### src/rtl/cpu_pkg.sv
// Shared types for the EX-stage datapath: ALU op encoding, forwarding codes,
// and the zero register number used to make bubbles invisible to forwarding.
package cpu_pkg;

  localparam logic [4:0] XZR = 5'd31;

  typedef enum logic [2:0] {
    ALU_AND   = 3'd0,
    ALU_ORR   = 3'd1,
    ALU_ADD   = 3'd2,
    ALU_SUB   = 3'd3,
    ALU_PASSB = 3'd4
  } alu_op_t;

  typedef enum logic [1:0] {
    FWD_NONE = 2'b00,
    FWD_WB   = 2'b01,
    FWD_MEM  = 2'b10
  } fwd_sel_t;

endpackage

### src/rtl/fwd_mux3.sv
// 3:1 operand forwarding mux. The unused code 2'b11 falls back to the
// registered operand so a stray code can never inject a bogus value.
module fwd_mux3
  import cpu_pkg::*;
#(
  parameter int DATA_W = 64
) (
  input  logic [1:0]        sel,
  input  logic [DATA_W-1:0] reg_data,
  input  logic [DATA_W-1:0] mem_data,
  input  logic [DATA_W-1:0] wb_data,
  output logic [DATA_W-1:0] out_data
);

  // select the freshest copy of the operand
  always_comb begin
    case (fwd_sel_t'(sel))
      FWD_MEM: out_data = mem_data;
      FWD_WB:  out_data = wb_data;
      default: out_data = reg_data;
    endcase
  end

endmodule

### src/rtl/id_ex_operand_stage.sv
// ID/EX pipeline register with EX operand forwarding, load-use hazard
// detection and a saturating count of the bubbles that hazard inserts.
module id_ex_operand_stage
  import cpu_pkg::*;
#(
  parameter int DATA_W = 64,
  parameter int CNT_W  = 16
) (
  input  logic              clk,
  input  logic              reset_n,
  input  logic              valid_ID,
  input  logic [4:0]        Rn_ID,
  input  logic [4:0]        Rm_ID,
  input  logic [4:0]        Rd_ID,
  input  logic [DATA_W-1:0] RdData1_ID,
  input  logic [DATA_W-1:0] RdData2_ID,
  input  logic [DATA_W-1:0] Imm_ID,
  input  logic              ALUSrc_ID,
  input  logic [2:0]        ALUOp_ID,
  input  logic              RegWrite_ID,
  input  logic              MemRead_ID,
  input  logic              MemWrite_ID,
  input  logic              flush_EX,
  input  logic              hold_EX,
  input  logic [1:0]        FWDA,
  input  logic [1:0]        FWDB,
  input  logic [DATA_W-1:0] aluResult_MEM,
  input  logic [DATA_W-1:0] wbData_WB,
  output logic [4:0]        Rn_EX,
  output logic [4:0]        Rm_EX,
  output logic [4:0]        targetReg_EX,
  output logic [DATA_W-1:0] opA_EX,
  output logic [DATA_W-1:0] opB_EX,
  output logic [DATA_W-1:0] storeData_EX,
  output logic [2:0]        ALUOp_EX,
  output logic              RegWrite_EX,
  output logic              MemRead_EX,
  output logic              MemWrite_EX,
  output logic              valid_EX,
  output logic              loadUse_stall,
  output logic [CNT_W-1:0]  bubble_count
);

  logic [DATA_W-1:0] rd_data1_ex, rd_data2_ex, imm_ex;
  logic              alu_src_ex;
  logic [DATA_W-1:0] fwd_rn, fwd_rm;
  logic              write_bubble, count_bubble;

  // A load in EX feeding the instruction in ID must wait one cycle. Loads
  // to XZR produce nothing, so they never stall.
  assign loadUse_stall = valid_EX & MemRead_EX & (targetReg_EX != XZR) & valid_ID &
                         ((targetReg_EX == Rn_ID) | (targetReg_EX == Rm_ID));

  // flush beats hold; a stall only takes effect when EX is free to move
  assign write_bubble = flush_EX | (!hold_EX & loadUse_stall);
  assign count_bubble = !flush_EX & !hold_EX & loadUse_stall;

  // pipeline register: reset > flush > hold > load-use bubble > capture
  always_ff @(posedge clk) begin
    if (!reset_n || write_bubble) begin
      valid_EX     <= 1'b0;
      RegWrite_EX  <= 1'b0;
      MemRead_EX   <= 1'b0;
      MemWrite_EX  <= 1'b0;
      alu_src_ex   <= 1'b0;
      ALUOp_EX     <= '0;
      Rn_EX        <= XZR;
      Rm_EX        <= XZR;
      targetReg_EX <= XZR;
      rd_data1_ex  <= '0;
      rd_data2_ex  <= '0;
      imm_ex       <= '0;
    end else if (!hold_EX) begin
      valid_EX     <= valid_ID;
      RegWrite_EX  <= RegWrite_ID & valid_ID;
      MemRead_EX   <= MemRead_ID & valid_ID;
      MemWrite_EX  <= MemWrite_ID & valid_ID;
      alu_src_ex   <= ALUSrc_ID;
      ALUOp_EX     <= ALUOp_ID;
      Rn_EX        <= Rn_ID;
      Rm_EX        <= Rm_ID;
      targetReg_EX <= Rd_ID;
      rd_data1_ex  <= RdData1_ID;
      rd_data2_ex  <= RdData2_ID;
      imm_ex       <= Imm_ID;
    end
  end

  // saturating count of load-use bubbles (flush bubbles are not counted)
  always_ff @(posedge clk) begin
    if (!reset_n)
      bubble_count <= '0;
    else if (count_bubble && bubble_count != {CNT_W{1'b1}})
      bubble_count <= bubble_count + {{(CNT_W-1){1'b0}}, 1'b1};
  end

  fwd_mux3 #(.DATA_W(DATA_W)) u_fwd_a (
    .sel      (FWDA),
    .reg_data (rd_data1_ex),
    .mem_data (aluResult_MEM),
    .wb_data  (wbData_WB),
    .out_data (fwd_rn)
  );

  fwd_mux3 #(.DATA_W(DATA_W)) u_fwd_b (
    .sel      (FWDB),
    .reg_data (rd_data2_ex),
    .mem_data (aluResult_MEM),
    .wb_data  (wbData_WB),
    .out_data (fwd_rm)
  );

  assign opA_EX       = fwd_rn;
  assign storeData_EX = fwd_rm;
  assign opB_EX       = alu_src_ex ? imm_ex : fwd_rm;

endmodule
### config.mk
export PLATFORM = ihp-sg13g2
export DESIGN_NAME = id_ex_operand_stage
export DESIGN_NICKNAME = d
export VERILOG_FILES = /design/src/rtl/cpu_pkg.sv /design/src/rtl/fwd_mux3.sv /design/src/rtl/id_ex_operand_stage.sv
export SDC_FILE = /design/constraint.sdc
export NUM_CORES = 1
export LEC_CHECK = 0
export BUFFER_PORTS_ARGS = -buffer_cell sg13g2_buf_2
export CAP_MARGIN = 10
export CORE_MARGIN = 20
export CORE_UTILIZATION = 51
export DETAILED_ROUTE_END_ITERATION = 16
export PLACE_DENSITY = 0.93
export SLEW_MARGIN = 20
export SYNTH_ARGS = -nofsm -noshare
export SYNTH_HDL_FRONTEND = slang
export SYNTH_SLANG_ARGS = --single-unit
### constraint.sdc
create_clock -name clk -period 1.55 [get_ports clk]
set_clock_uncertainty 0.2 [all_clocks]
set_input_delay 0.0775 -clock clk [delete_from_list [all_inputs] [get_ports clk]]
set_output_delay 0.0775 -clock clk [all_outputs]
set_load 0.05 [all_outputs]
==> metrics.csv, run 1 <==
stage,metric,value,unit
outcome,result of the run,"complete, but fails checks",
outcome,violated checks,negative setup slack,
floorplanning,initial cell density of the core,52.6,%
critical_path,combined buffer and inverter count along the critical path,5,
run,max capacitance violation total,0,
synthesis,distinct cell type count after synthesis,33,
critical_path,Worst path max stage delay,0.38,ns
critical_path,terminus of the critical flop-to-flop path,rd_data1_ex[48],
floorplanning,floorplan die area,64600,µm²
routing,sum of Metal3 wire segment lengths after detailed routing,39100,µm
sta,relative max-transition margin,86.4,%
clocking,htree depth,3,
critical_path,master of the slowest instance on the critical path,sg13g2_dlygate4sd3_1,
global_route,GR Overflow Total,0,
critical_path,CP arrival,1.60,ns
routing,number of nets with antenna violations after detailed routing,0,
power,fraction of power spent switching nets,23.1,%
floorplanning,area of the core,44400,µm²
critical_path,critical path required time,1.49,ns
placement,number of port buffers,581,
routing,number of detailed-route iterations in the first pass,6,
routing,First DRT Iteration DRCs,2339,
worst_hold_path,Hold Path Cell Cnt,6,
sta,max frequency,605,MHz
routing,Remaining DRCs,0,
clocking,total CTS buffers,38,
synthesis,share of the yosys chip area belonging to registers,48.4,%
synthesis,syn avg cell area,15.1,µm²
power,Int Pwr,12.8,mW
power,peak supply drop,8.95,mV
synthesis,biggest area consumer among synthesized cells,sg13g2_dfrbpq_1,
power,part of the power in combinational logic,18.1,%
critical_path,largest fanout on the critical path,8,
critical_path,category of the most critical setup path,in2reg,
power,pwr/cell area,454,nW/µm²
placement,routability congestion estimate,0.666,
sta,Final setup viols,9,
critical_path,Critical Path Source Type,primary input,
synthesis,most numerous cell in the Yosys netlist,sg13g2_nand2_1,
placement,Placed Cells,2462,
critical_path,depth of the most critical reg-to-reg path,9,
global_route,initial antenna violation count,0,
global_route,wire length of the first global-routing pass,140000,µm
global_route,total track usage,19.3,%
cells_and_area,filler-free cell count of the finished design,2744,
routing,Routed Metal2 length,44400,µm
clocking,CTS tree,built,
sta,final count of pins violating max slew,0,
clocking,clock latency on the worst-skew pair,0.29,ns
floorplanning,width of the chip,254,µm
power,cell leakage power,902,nW
sta,setup repair after global routing missed its margin,yes,
routing,Detail Route Metal4 WL,19700,µm
power,switching power,3.85,mW
critical_path,most frequent cell on the critical path,sg13g2_buf_1,
critical_path,Register-to-Register Setup Slack,0,ns
clocking,clock root buffer,sg13g2_buf_8,
synthesis,Syn Inst Count,1553,
floorplanning,num ports,582,
cells_and_area,antenna fix cells,0,
critical_path,crit path capture type,register,
synthesis,Post-synth top flop,sg13g2_dfrbpq_1,
floorplanning,die height,254,µm
global_route,largest net degree at the start of global routing,9,
cells_and_area,number of nets in the finished design,3093,
cells_and_area,area grow syn2layout,57.2,%
sta,portion of the clock cycle consumed by the worst path in the final layout,107,%
clocking,"buffers from clock root to sink, at most",3,
sta,final worst setup slack,-0.104,ns
clocking,"Reg clk slew, reported paths",0.03,ns
power,sequential power share,49.9,%
critical_path,"delay-heaviest family, CP",buffers and inverters,
sta,sum of negative setup slack,-0.244,ns
cells_and_area,final-layout fill cell count,1290,
routing,detail-routed via count per cell,6.64,
sta,clock period minus final worst setup slack,1.65,ns
sta,worst-margin pin slew,0.341,ns
critical_path,launch point of the worst reg-to-reg path,targetReg_EX[1],
synthesis,total of flip-flops plus latches after synthesis,231,
worst_hold_path,hold endpoint,bubble_count[15],
sta,Fin. Hold Viols,0,
placement,detailed-placement wirelength estimate,64200,µm
worst_hold_path,worst hold path class,in2reg,
synthesis,Yosys top cell area share,48.4,%
clocking,Sink Count,231,
synthesis,top area cells in the synthesized netlist,"sg13g2_dfrbpq_1, sg13g2_o21ai_1, sg13g2_nand2_1",
synthesis,warnings from Yosys,1,
sta,pins over their fanout limit,0,
floorplanning,# Taps,0,
routing,aggregate routed wire length,104000,µm
routing,Routed wire per std cell,37.8,µm
synthesis,synthesized cell area,23400,µm²
global_route,via count of the first global-routing pass,16800,
power,power consumption,16.7,mW
cells_and_area,fraction of final layout cells sized beyond drive strength 1,27.3,%
synthesis,ranking of synthesized cells by instance count,"sg13g2_nand2_1, sg13g2_inv_1, sg13g2_o21ai_1, sg13g2_dfrbpq_1, sg13g2_a22oi_1",
critical_path,cells along the critical path,dlygate4sd3_1 -> buf_2 -> nor3_1 -> buf_8 -> buf_1 -> buf_1 -> nand2_1 -> o21ai_1,
routing,routed vias,18200,
power,part of the total power dissipated in the clock network,32.0,%
worst_hold_path,origin of the worst min-delay path,valid_ID,
floorplanning,# rows,55,
layout make-up:
type                            instances  area, µm²  share of cell area [%]
Tie cell                              231       1680                    4.56
Multi-Input combinational cell        931       8920                    24.3
Timing Repair Buffer                 1026      11600                    31.6
Clock inverter                          1       5.44                  0.0148
Sequential cell                       231      11300                    30.8
Clock buffer                           41       1660                    4.53
Inverter                              283       1540                    4.20
cells by family (layout without fill, tap and decap cells):
kind of cell,Yosys count,in the layout,synth area share [%]
XOR/XNOR,10,10,0.621
multiplexers,67,67,5.20
AND/OR/NAND/NOR,416,416,13.9
other,1,231,0.0311
flip-flops,231,231,48.4
buffers and inverters,390,1351,13.7
AO/OA/AOI/OAI,438,438,18.1
registers in the layout, indices dropped and copies added (netlist names), 3 cells and up:
| signal | flops |
|---|---|
| ALUOp_EX | 3 |
| Rm_EX | 5 |
| Rn_EX | 5 |
| bubble_count | 16 |
| imm_ex | 64 |
| rd_data1_ex | 64 |
| rd_data2_ex | 64 |
| targetReg_EX | 5 |
routing by layer:
layer	vias to the layer above	share of wire [%]	global-route usage, %
Metal5	-	0.61	0.0479
Metal4	122	19	5.69
Metal3	2335	38	26.4
Metal2	8339	43	48.3
Metal1	7416	-	-
how the worst max path moves through the flow:
| stage | start | to | slack, ns | depth (start not counted) |
|---|---|---|---|---|
| after CTS | targetReg_EX[0] | imm_ex[9] | 0.004 | 8 |
| after floorplan | MemRead_EX | bubble_count[14] | 0.02 | 7 |
| after global placement | targetReg_EX[3] | rd_data1_ex[14] | 0.04 | 8 |
| after detailed placement | targetReg_EX[0] | rd_data1_ex[21] | -0.02 | 8 |
| final | flush_EX | imm_ex[61] | -0.10 | 8 |
| after global routing | flush_EX | imm_ex[4] | -0.07 | 9 |
tightest hold or removal path, stage by stage:
cell and delay [ns]:
sg13g2_buf_2 0.09, sg13g2_nand3_1 0.07, sg13g2_buf_4 0.10, sg13g2_a21oi_2 0.05, sg13g2_nand3b_1 0.05, sg13g2_a21oi_1 0.05
layout by cell type, fill, tap and decap left out, types with 11 or more instances in the layout:
cell	Yosys	routed
sg13g2_nand2_1	334	332
sg13g2_mux2_1	67	67
sg13g2_buf_8	1	52
sg13g2_buf_16	22	37
sg13g2_buf_2	9	625
sg13g2_dfrbpq_1	231	226
sg13g2_or3_1	11	11
sg13g2_dlygate4sd3_1	0	228
sg13g2_o21ai_1	277	277
sg13g2_a22oi_1	145	145
sg13g2_buf_1	74	114
sg13g2_tiehi	1	231
sg13g2_nor2_1	24	22
sg13g2_inv_1	282	282
sg13g2_buf_4	1	11
metrics by stage:
step           cell area (µm²)  utilization [%]  worst slack, ns  hold slack (ns)
6_report                 36800             82.8           -0.104           0.0450
5_1_grt                  36800             82.8          -0.0667           0.0467
4_1_cts                  36300             81.7          0.00394           0.0157
3_5_place_dp             30800             69.3          -0.0210           0.0524
3_3_place_gp             30700             69.2           0.0419           0.0510
2_1_floorplan            25100                -           0.0213          -0.0174
power by group through the flow:
| stage | Clock (mW) | Combinational [mW] | Sequential [mW] |
|---|---|---|---|
| 2_1_floorplan | 0 | 1.39 | 8.37 |
| 3_3_place_gp | 0 | 2.29 | 8.36 |
| 3_5_place_dp | 0 | 2.34 | 8.37 |
| 4_1_cts | 5.26 | 2.74 | 8.31 |
| 5_1_grt | 5.51 | 3.11 | 8.33 |
| 6_report | 5.33 | 3.02 | 8.32 |
repair_timing:
item                                   in CTS  in global routing
setup buffers                               3                 11
setup endpoints to repair                  29                227
endpoints found under the hold margin     221                  0
hold buffers                              228                  0
resized for setup                          11                 71
pin swaps                                   4                 24
No activity file was read; power rests on OpenSTA's default activity.
==> run 2: changes to the inputs <==
GPL_TIMING_DRIVEN = 0   (was default)
==> metrics.csv, run 2 (synthesis results as in run 1) <==
stage,metric,value,unit
critical_path,WP depth,11,
critical_path,crit path capture type,register,
sta,portion of the clock cycle consumed by the worst path in the final layout,113,%
critical_path,most frequent cell on the critical path,sg13g2_buf_16,
placement,number of port buffers,581,
sta,Fin. Hold Viols,0,
floorplanning,# Taps,0,
placement,routability congestion estimate,0.668,
cells_and_area,area grow syn2layout,67.4,%
routing,aggregate routed wire length,123000,µm
sta,worst-margin pin slew,0.277,ns
critical_path,critical path required time,1.47,ns
cells_and_area,number of nets in the finished design,3135,
routing,number of detailed-route iterations in the first pass,5,
routing,sum of Metal3 wire segment lengths after detailed routing,45700,µm
floorplanning,die height,254,µm
cells_and_area,leading registers by flop count,"imm_ex: 64 flops, rd_data1_ex: 64 flops, rd_data2_ex: 64 flops",
routing,number of nets with antenna violations after detailed routing,0,
critical_path,"delay-heaviest family, CP",buffers and inverters,
global_route,wire length of the first global-routing pass,155000,µm
clocking,"buffers from clock root to sink, at most",3,
floorplanning,width of the chip,254,µm
power,cell leakage power,835,nW
sta,max frequency,573,MHz
sta,relative max-transition margin,89.0,%
sta,final count of pins violating max slew,0,
routing,Remaining DRCs,0,
critical_path,largest fanout on the critical path,8,
sta,final worst setup slack,-0.194,ns
routing,First DRT Iteration DRCs,2940,
cells_and_area,fraction of final layout cells sized beyond drive strength 1,29.5,%
power,peak supply drop,12.2,mV
sta,clock period minus final worst setup slack,1.74,ns
sta,Final setup viols,263,
global_route,total track usage,21.7,%
critical_path,category of the most critical setup path,in2reg,
critical_path,depth of the most critical reg-to-reg path,11,
floorplanning,floorplan die area,64600,µm²
clocking,total CTS buffers,38,
floorplanning,area of the core,44400,µm²
power,pwr/cell area,440,nW/µm²
critical_path,CP arrival,1.66,ns
global_route,largest net degree at the start of global routing,9,
cells_and_area,final core area utilization,88.1,%
routing,Detail Route Metal4 WL,26500,µm
clocking,clock latency on the worst-skew pair,0.29,ns
placement,setup slack after placement,-0.938,ns
clocking,"Reg clk slew, reported paths",0.03,ns
worst_hold_path,Hold Path Cell Cnt,6,
routing,routed vias,19800,
global_route,GR Overflow Total,0,
critical_path,Critical Path Source Type,primary input,
global_route,via count of the first global-routing pass,17600,
clocking,clock root buffer,sg13g2_buf_8,
clocking,CTS tree,built,
run,max capacitance violation total,0,
global_route,initial antenna violation count,1,
clocking,Sink Count,231,
sta,setup repair after global routing missed its margin,yes,
worst_hold_path,worst hold path class,in2reg,
outcome,result of the run,"complete, but fails checks",
floorplanning,initial cell density of the core,52.6,%
sta,pins over their fanout limit,0,
sta,sum of negative setup slack,-18.73,ns
critical_path,master of the slowest instance on the critical path,sg13g2_dlygate4sd3_1,
routing,Routed Metal2 length,49900,µm
cells_and_area,most used cells in the layout excluding fill and tap cells,"sg13g2_buf_2, sg13g2_nand2_1, sg13g2_inv_1",
floorplanning,# rows,55,
outcome,violated checks,negative setup slack,
routing,detail-routed via count per cell,7.11,
placement,placed standard-cell area,31100,µm²
floorplanning,num ports,582,
routing,Routed wire per std cell,44.3,µm
critical_path,Worst path max stage delay,0.44,ns
placement,detailed-placement wirelength estimate,69800,µm
cells_and_area,final standard cell area without fillers,39100,µm²
clocking,htree depth,3,
critical_path,cells along the critical path,dlygate4sd3_1 -> xor2_1 -> nor2_1 -> a22oi_1 -> o21ai_1 -> buf_4 -> buf_16 -> buf_16 -> buf_16 -> buf_16 -> o21ai_1,
critical_path,combined buffer and inverter count along the critical path,6,
cells_and_area,"commonest non-fill, non-tap cell in the layout",sg13g2_buf_2,
[run 2: final cells by class]
type / count / area [µm²]
Inverter: 283 / 1550
Multi-Input combinational cell: 931 / 8950
Sequential cell: 231 / 11300
Clock buffer: 41 / 1660
Fill cell: 1036 / 5270
Tie cell: 231 / 1680
Antenna cell: 1 / 5.44
Clock inverter: 1 / 5.44
Timing Repair Buffer: 965 / 12200
Buffer: 103 / 1720
[run 2: worst register-to-register path, stage by stage (launching register included)]
cell and delay (ns):
sg13g2_dfrbpq_2 0.21, sg13g2_buf_1 0.09, sg13g2_xor2_1 0.15, sg13g2_nor2_1 0.06
sg13g2_a22oi_1 0.11, sg13g2_o21ai_1 0.10, sg13g2_buf_4 0.11, sg13g2_buf_16 0.08
sg13g2_buf_16 0.10, sg13g2_buf_16 0.09, sg13g2_buf_16 0.07, sg13g2_o21ai_1 0.18
[run 2: what timing repair did]
item / 4_1_cts / 5_1_grt
setup endpoints to repair: 376 / 342
setup buffers: 28 / 27
pin swaps: 22 / 39
hold endpoints to repair: 220 / 0
resized for setup: 206 / 146
hold buffers: 229 / 0
[run 2: report_power, final]
group          total [mW]  switching (mW)  internal, mW
Clock                5.52            2.09          3.43
Combinational        3.38            2.02          1.36
Sequential           8.33          0.0921          8.24
[run 2: metal layers]
layer | GRT usage, % | share of wire [%] | up-vias
Metal1 | - | - | 7503
Metal2 | 53.1 | 40 | 9186
Metal3 | 29.3 | 37 | 2899
Metal4 | 7.68 | 21 | 226
Metal5 | 0.239 | 1.1 | -
[run 2: final timing paths]
| kind | startpoint | endpoint | slack [ns] |
|---|---|---|---|
| worst max-delay path | Rn_ID[4] | rd_data1_ex[0] | -0.19 |
| worst min-delay path | flush_EX | imm_ex[9] | 0.06 |
| worst max register to register | targetReg_EX[0] | rd_data1_ex[0] | -0.17 |
| worst min register to register | rd_data1_ex[35] | rd_data1_ex[35] | 0.08 |
[run 2: per-stage QoR]
stage	hold WS, ns	total power [mW]	cells
3_3_place_gp	0.0523	10.6	2364
6_report	0.0588	17.2	2787
2_1_floorplan	-0.0174	9.76	1783
5_1_grt	0.0586	17.4	2787
4_1_cts	0.0487	16.5	2763
3_5_place_dp	0.0537	10.8	2466
==> run 3: changes to the inputs <==
ABC_AREA = 1   (was default)
CORE_UTILIZATION = 50   (was 51)
PLACE_DENSITY = 0.92   (was 0.93)
==> metrics.csv, run 3 <==
stage,metric,value,unit
outcome,violated checks,negative setup slack,
placement,Placed Cells,2522,
synthesis,warnings from Yosys,1,
critical_path,critical path required time,1.52,ns
critical_path,category of the most critical setup path,reg2reg,
sta,final count of pins violating max slew,0,
sta,setup repair after global routing missed its margin,yes,
floorplanning,width of the chip,255,µm
floorplanning,initial cell density of the core,50.9,%
outcome,result of the run,"complete, but fails checks",
synthesis,synthesized cell area,23100,µm²
clocking,"Reg clk slew, reported paths",0.03,ns
power,cell leakage power,804,nW
global_route,largest net degree at the start of global routing,9,
synthesis,Yosys top cell area share,49.0,%
power,pwr/cell area,427,nW/µm²
placement,number of port buffers,580,
worst_hold_path,Hold Path Cell Cnt,2,
sta,final worst setup slack,-0.644,ns
sta,relative max-transition margin,85.5,%
synthesis,biggest area consumer among synthesized cells,sg13g2_dfrbpq_1,
sta,clock period minus final worst setup slack,2.19,ns
worst_hold_path,origin of the worst min-delay path,ALUOp_EX[1],
sta,pins over their fanout limit,0,
sta,portion of the clock cycle consumed by the worst path in the final layout,142,%
global_route,GR Overflow Total,0,
critical_path,largest fanout on the critical path,8,
critical_path,terminus of the critical flop-to-flop path,bubble_count[0],
clocking,clock latency on the worst-skew pair,0.30,ns
routing,Routed wire per std cell,47.6,µm
floorplanning,floorplan die area,65000,µm²
cells_and_area,number of nets in the finished design,3223,
cells_and_area,leading registers by flop count,"imm_ex: 64 flops, rd_data1_ex: 64 flops, rd_data2_ex: 64 flops",
routing,First DRT Iteration DRCs,3722,
floorplanning,area of the core,45400,µm²
placement,detailed-placement wirelength estimate,71800,µm
cells_and_area,filler-free cell count of the finished design,2874,
placement,routability congestion estimate,0.647,
routing,number of detailed-route iterations in the first pass,5,
clocking,total CTS buffers,38,
global_route,wire length of the first global-routing pass,164000,µm
cells_and_area,area grow syn2layout,79.4,%
power,peak supply drop,9.09,mV
routing,number of nets with antenna violations after detailed routing,0,
run,max capacitance violation total,0,
global_route,initial antenna violation count,0,
clocking,htree depth,3,
floorplanning,# Taps,0,
synthesis,total of flip-flops plus latches after synthesis,231,
clocking,"buffers from clock root to sink, at most",3,
cells_and_area,final-layout fill cell count,895,
cells_and_area,final core area utilization,91.3,%
global_route,total track usage,23.1,%
synthesis,syn avg cell area,14.5,µm²
critical_path,CP arrival,2.16,ns
cells_and_area,final standard cell area without fillers,41500,µm²
synthesis,distinct cell type count after synthesis,26,
placement,placed standard-cell area,31000,µm²
worst_hold_path,hold endpoint,ALUOp_EX[1],
floorplanning,die height,255,µm
critical_path,launch point of the worst reg-to-reg path,bubble_count[0],
routing,routed vias,21500,
synthesis,top area cells in the synthesized netlist,"sg13g2_dfrbpq_1, sg13g2_nand2_1, sg13g2_a21oi_1",
global_route,via count of the first global-routing pass,18400,
cells_and_area,"commonest non-fill, non-tap cell in the layout",sg13g2_buf_2,
sta,minimum hold slack,0.112,ns
clocking,CTS tree,built,
cells_and_area,antenna fix cells,0,
critical_path,depth of the most critical reg-to-reg path,15,
synthesis,most numerous cell in the Yosys netlist,sg13g2_nand2_1,
routing,detail-routed via count per cell,7.48,
critical_path,Critical Path Source Type,register,
floorplanning,# rows,56,
synthesis,ranking of synthesized cells by instance count,"sg13g2_nand2_1, sg13g2_dfrbpq_1, sg13g2_a21oi_1, sg13g2_inv_1, sg13g2_o21ai_1",
routing,Remaining DRCs,0,
synthesis,Post-synth top flop,sg13g2_dfrbpq_1,
clocking,Sink Count,231,
cells_and_area,most used cells in the layout excluding fill and tap cells,"sg13g2_buf_2, sg13g2_nand2_1, sg13g2_tiehi",
clocking,clock root buffer,sg13g2_buf_8,
worst_hold_path,worst hold path class,reg2reg,
sta,worst-margin pin slew,0.363,ns
routing,aggregate routed wire length,137000,µm
critical_path,crit path capture type,register,
cells_and_area,fraction of final layout cells sized beyond drive strength 1,37.2,%
sta,Final setup viols,259,
floorplanning,num ports,582,
sta,Fin. Hold Viols,0,
synthesis,Syn Inst Count,1589,
synthesis,share of the yosys chip area belonging to registers,49.0,%
critical_path,Register-to-Register Setup Slack,-0.64,ns
sta,max frequency,456,MHz
-- run 3: report_power, final --
| group | switching, mW | internal (mW) |
|---|---|---|
| Combinational | 2.29 | 1.52 |
| Sequential | 0.0917 | 8.23 |
| Clock | 2.16 | 3.43 |
| Total | 4.54 | 13.2 |
-- run 3: timing repair --
action | 4_1_cts | 5_1_grt
endpoints found under the setup margin | 408 | 354
pin swaps | 19 | 31
setup buffers | 51 | 58
gates resized for setup | 399 | 271
hold buffers | 221 | 0
hold endpoints to repair | 225 | 0
-- run 3: area by class of cell --
type                    count  area, µm²  share of cell area (%)
repair buffers           1024      13300                    32.1
flip-flops and latches    231      11300                    27.3
multi-input cells        1079      11100                    26.8
tie cells                 231       1680                    4.04
clock buffers              41       1660                    4.01
plain buffers             112       1510                    3.65
inverters                 155        867                    2.09
clock inverters             1       5.44                  0.0131
-- run 3: metal layers --
| metal | track usage [%] | routed length [µm] |
|---|---|---|
| Metal3 | 30.1 | 49300 |
| Metal2 | 56.8 | 53400 |
| Metal4 | 9.13 | 32200 |
| Metal5 | 0.265 | 1970 |
-- run 3: cells by family after synthesis --
| kind of cell | count (synthesis) | synth area share (%) |
|---|---|---|
| DFF | 231 | 49.0 |
| and+or+nand+nor | 513 | 16.9 |
| buffers and inverters | 278 | 7.84 |
| xor gates and xnor gates | 16 | 1.01 |
| other | 1 | 0.0314 |
| AOI/OAI and AO/OA | 486 | 20.2 |
| muxes | 64 | 5.03 |
-- run 3: critical path, cell delays in order (launching register included) --
cell,delay [ns]
sg13g2_dfrbpq_2,0.20
sg13g2_nand2_2,0.09
sg13g2_nor3_2,0.15
sg13g2_nand4_1,0.16
sg13g2_buf_4,0.13
sg13g2_nor3_2,0.10
sg13g2_nand4_1,0.18
sg13g2_nor3_2,0.14
sg13g2_buf_2,0.14
sg13g2_nand2_2,0.07
sg13g2_nand2_2,0.07
sg13g2_nand2_2,0.06
sg13g2_buf_4,0.09
sg13g2_buf_8,0.09
sg13g2_nor2_1,0.13
sg13g2_nor2_2,0.09
-- run 3: metrics by stage --
step | worst slack, ns | TNS (ns) | total power, mW
after global placement | -0.446 | -88.93 | 10.6
final | -0.644 | -113.08 | 17.7
after floorplan | -0.378 | -5.10 | 9.73
after detailed placement | -0.823 | -185.67 | 10.8
after CTS | -0.341 | -36.15 | 16.7
after global routing | -0.652 | -123.88 | 17.9
-- run 3: worst max path at each step --
stage | from | slack [ns] | endpoint | cells past startpoint
finish | bubble_count[0] | -0.64 | bubble_count[0] | 15
global route | bubble_count[0] | -0.65 | bubble_count[11] | 15
CTS | bubble_count[0] | -0.34 | bubble_count[7] | 15
detailed placement | targetReg_EX[4] | -0.82 | rd_data1_ex[33] | 11
global placement | bubble_count[0] | -0.45 | bubble_count[13] | 13
floorplan | bubble_count[0] | -0.38 | bubble_count[10] | 13
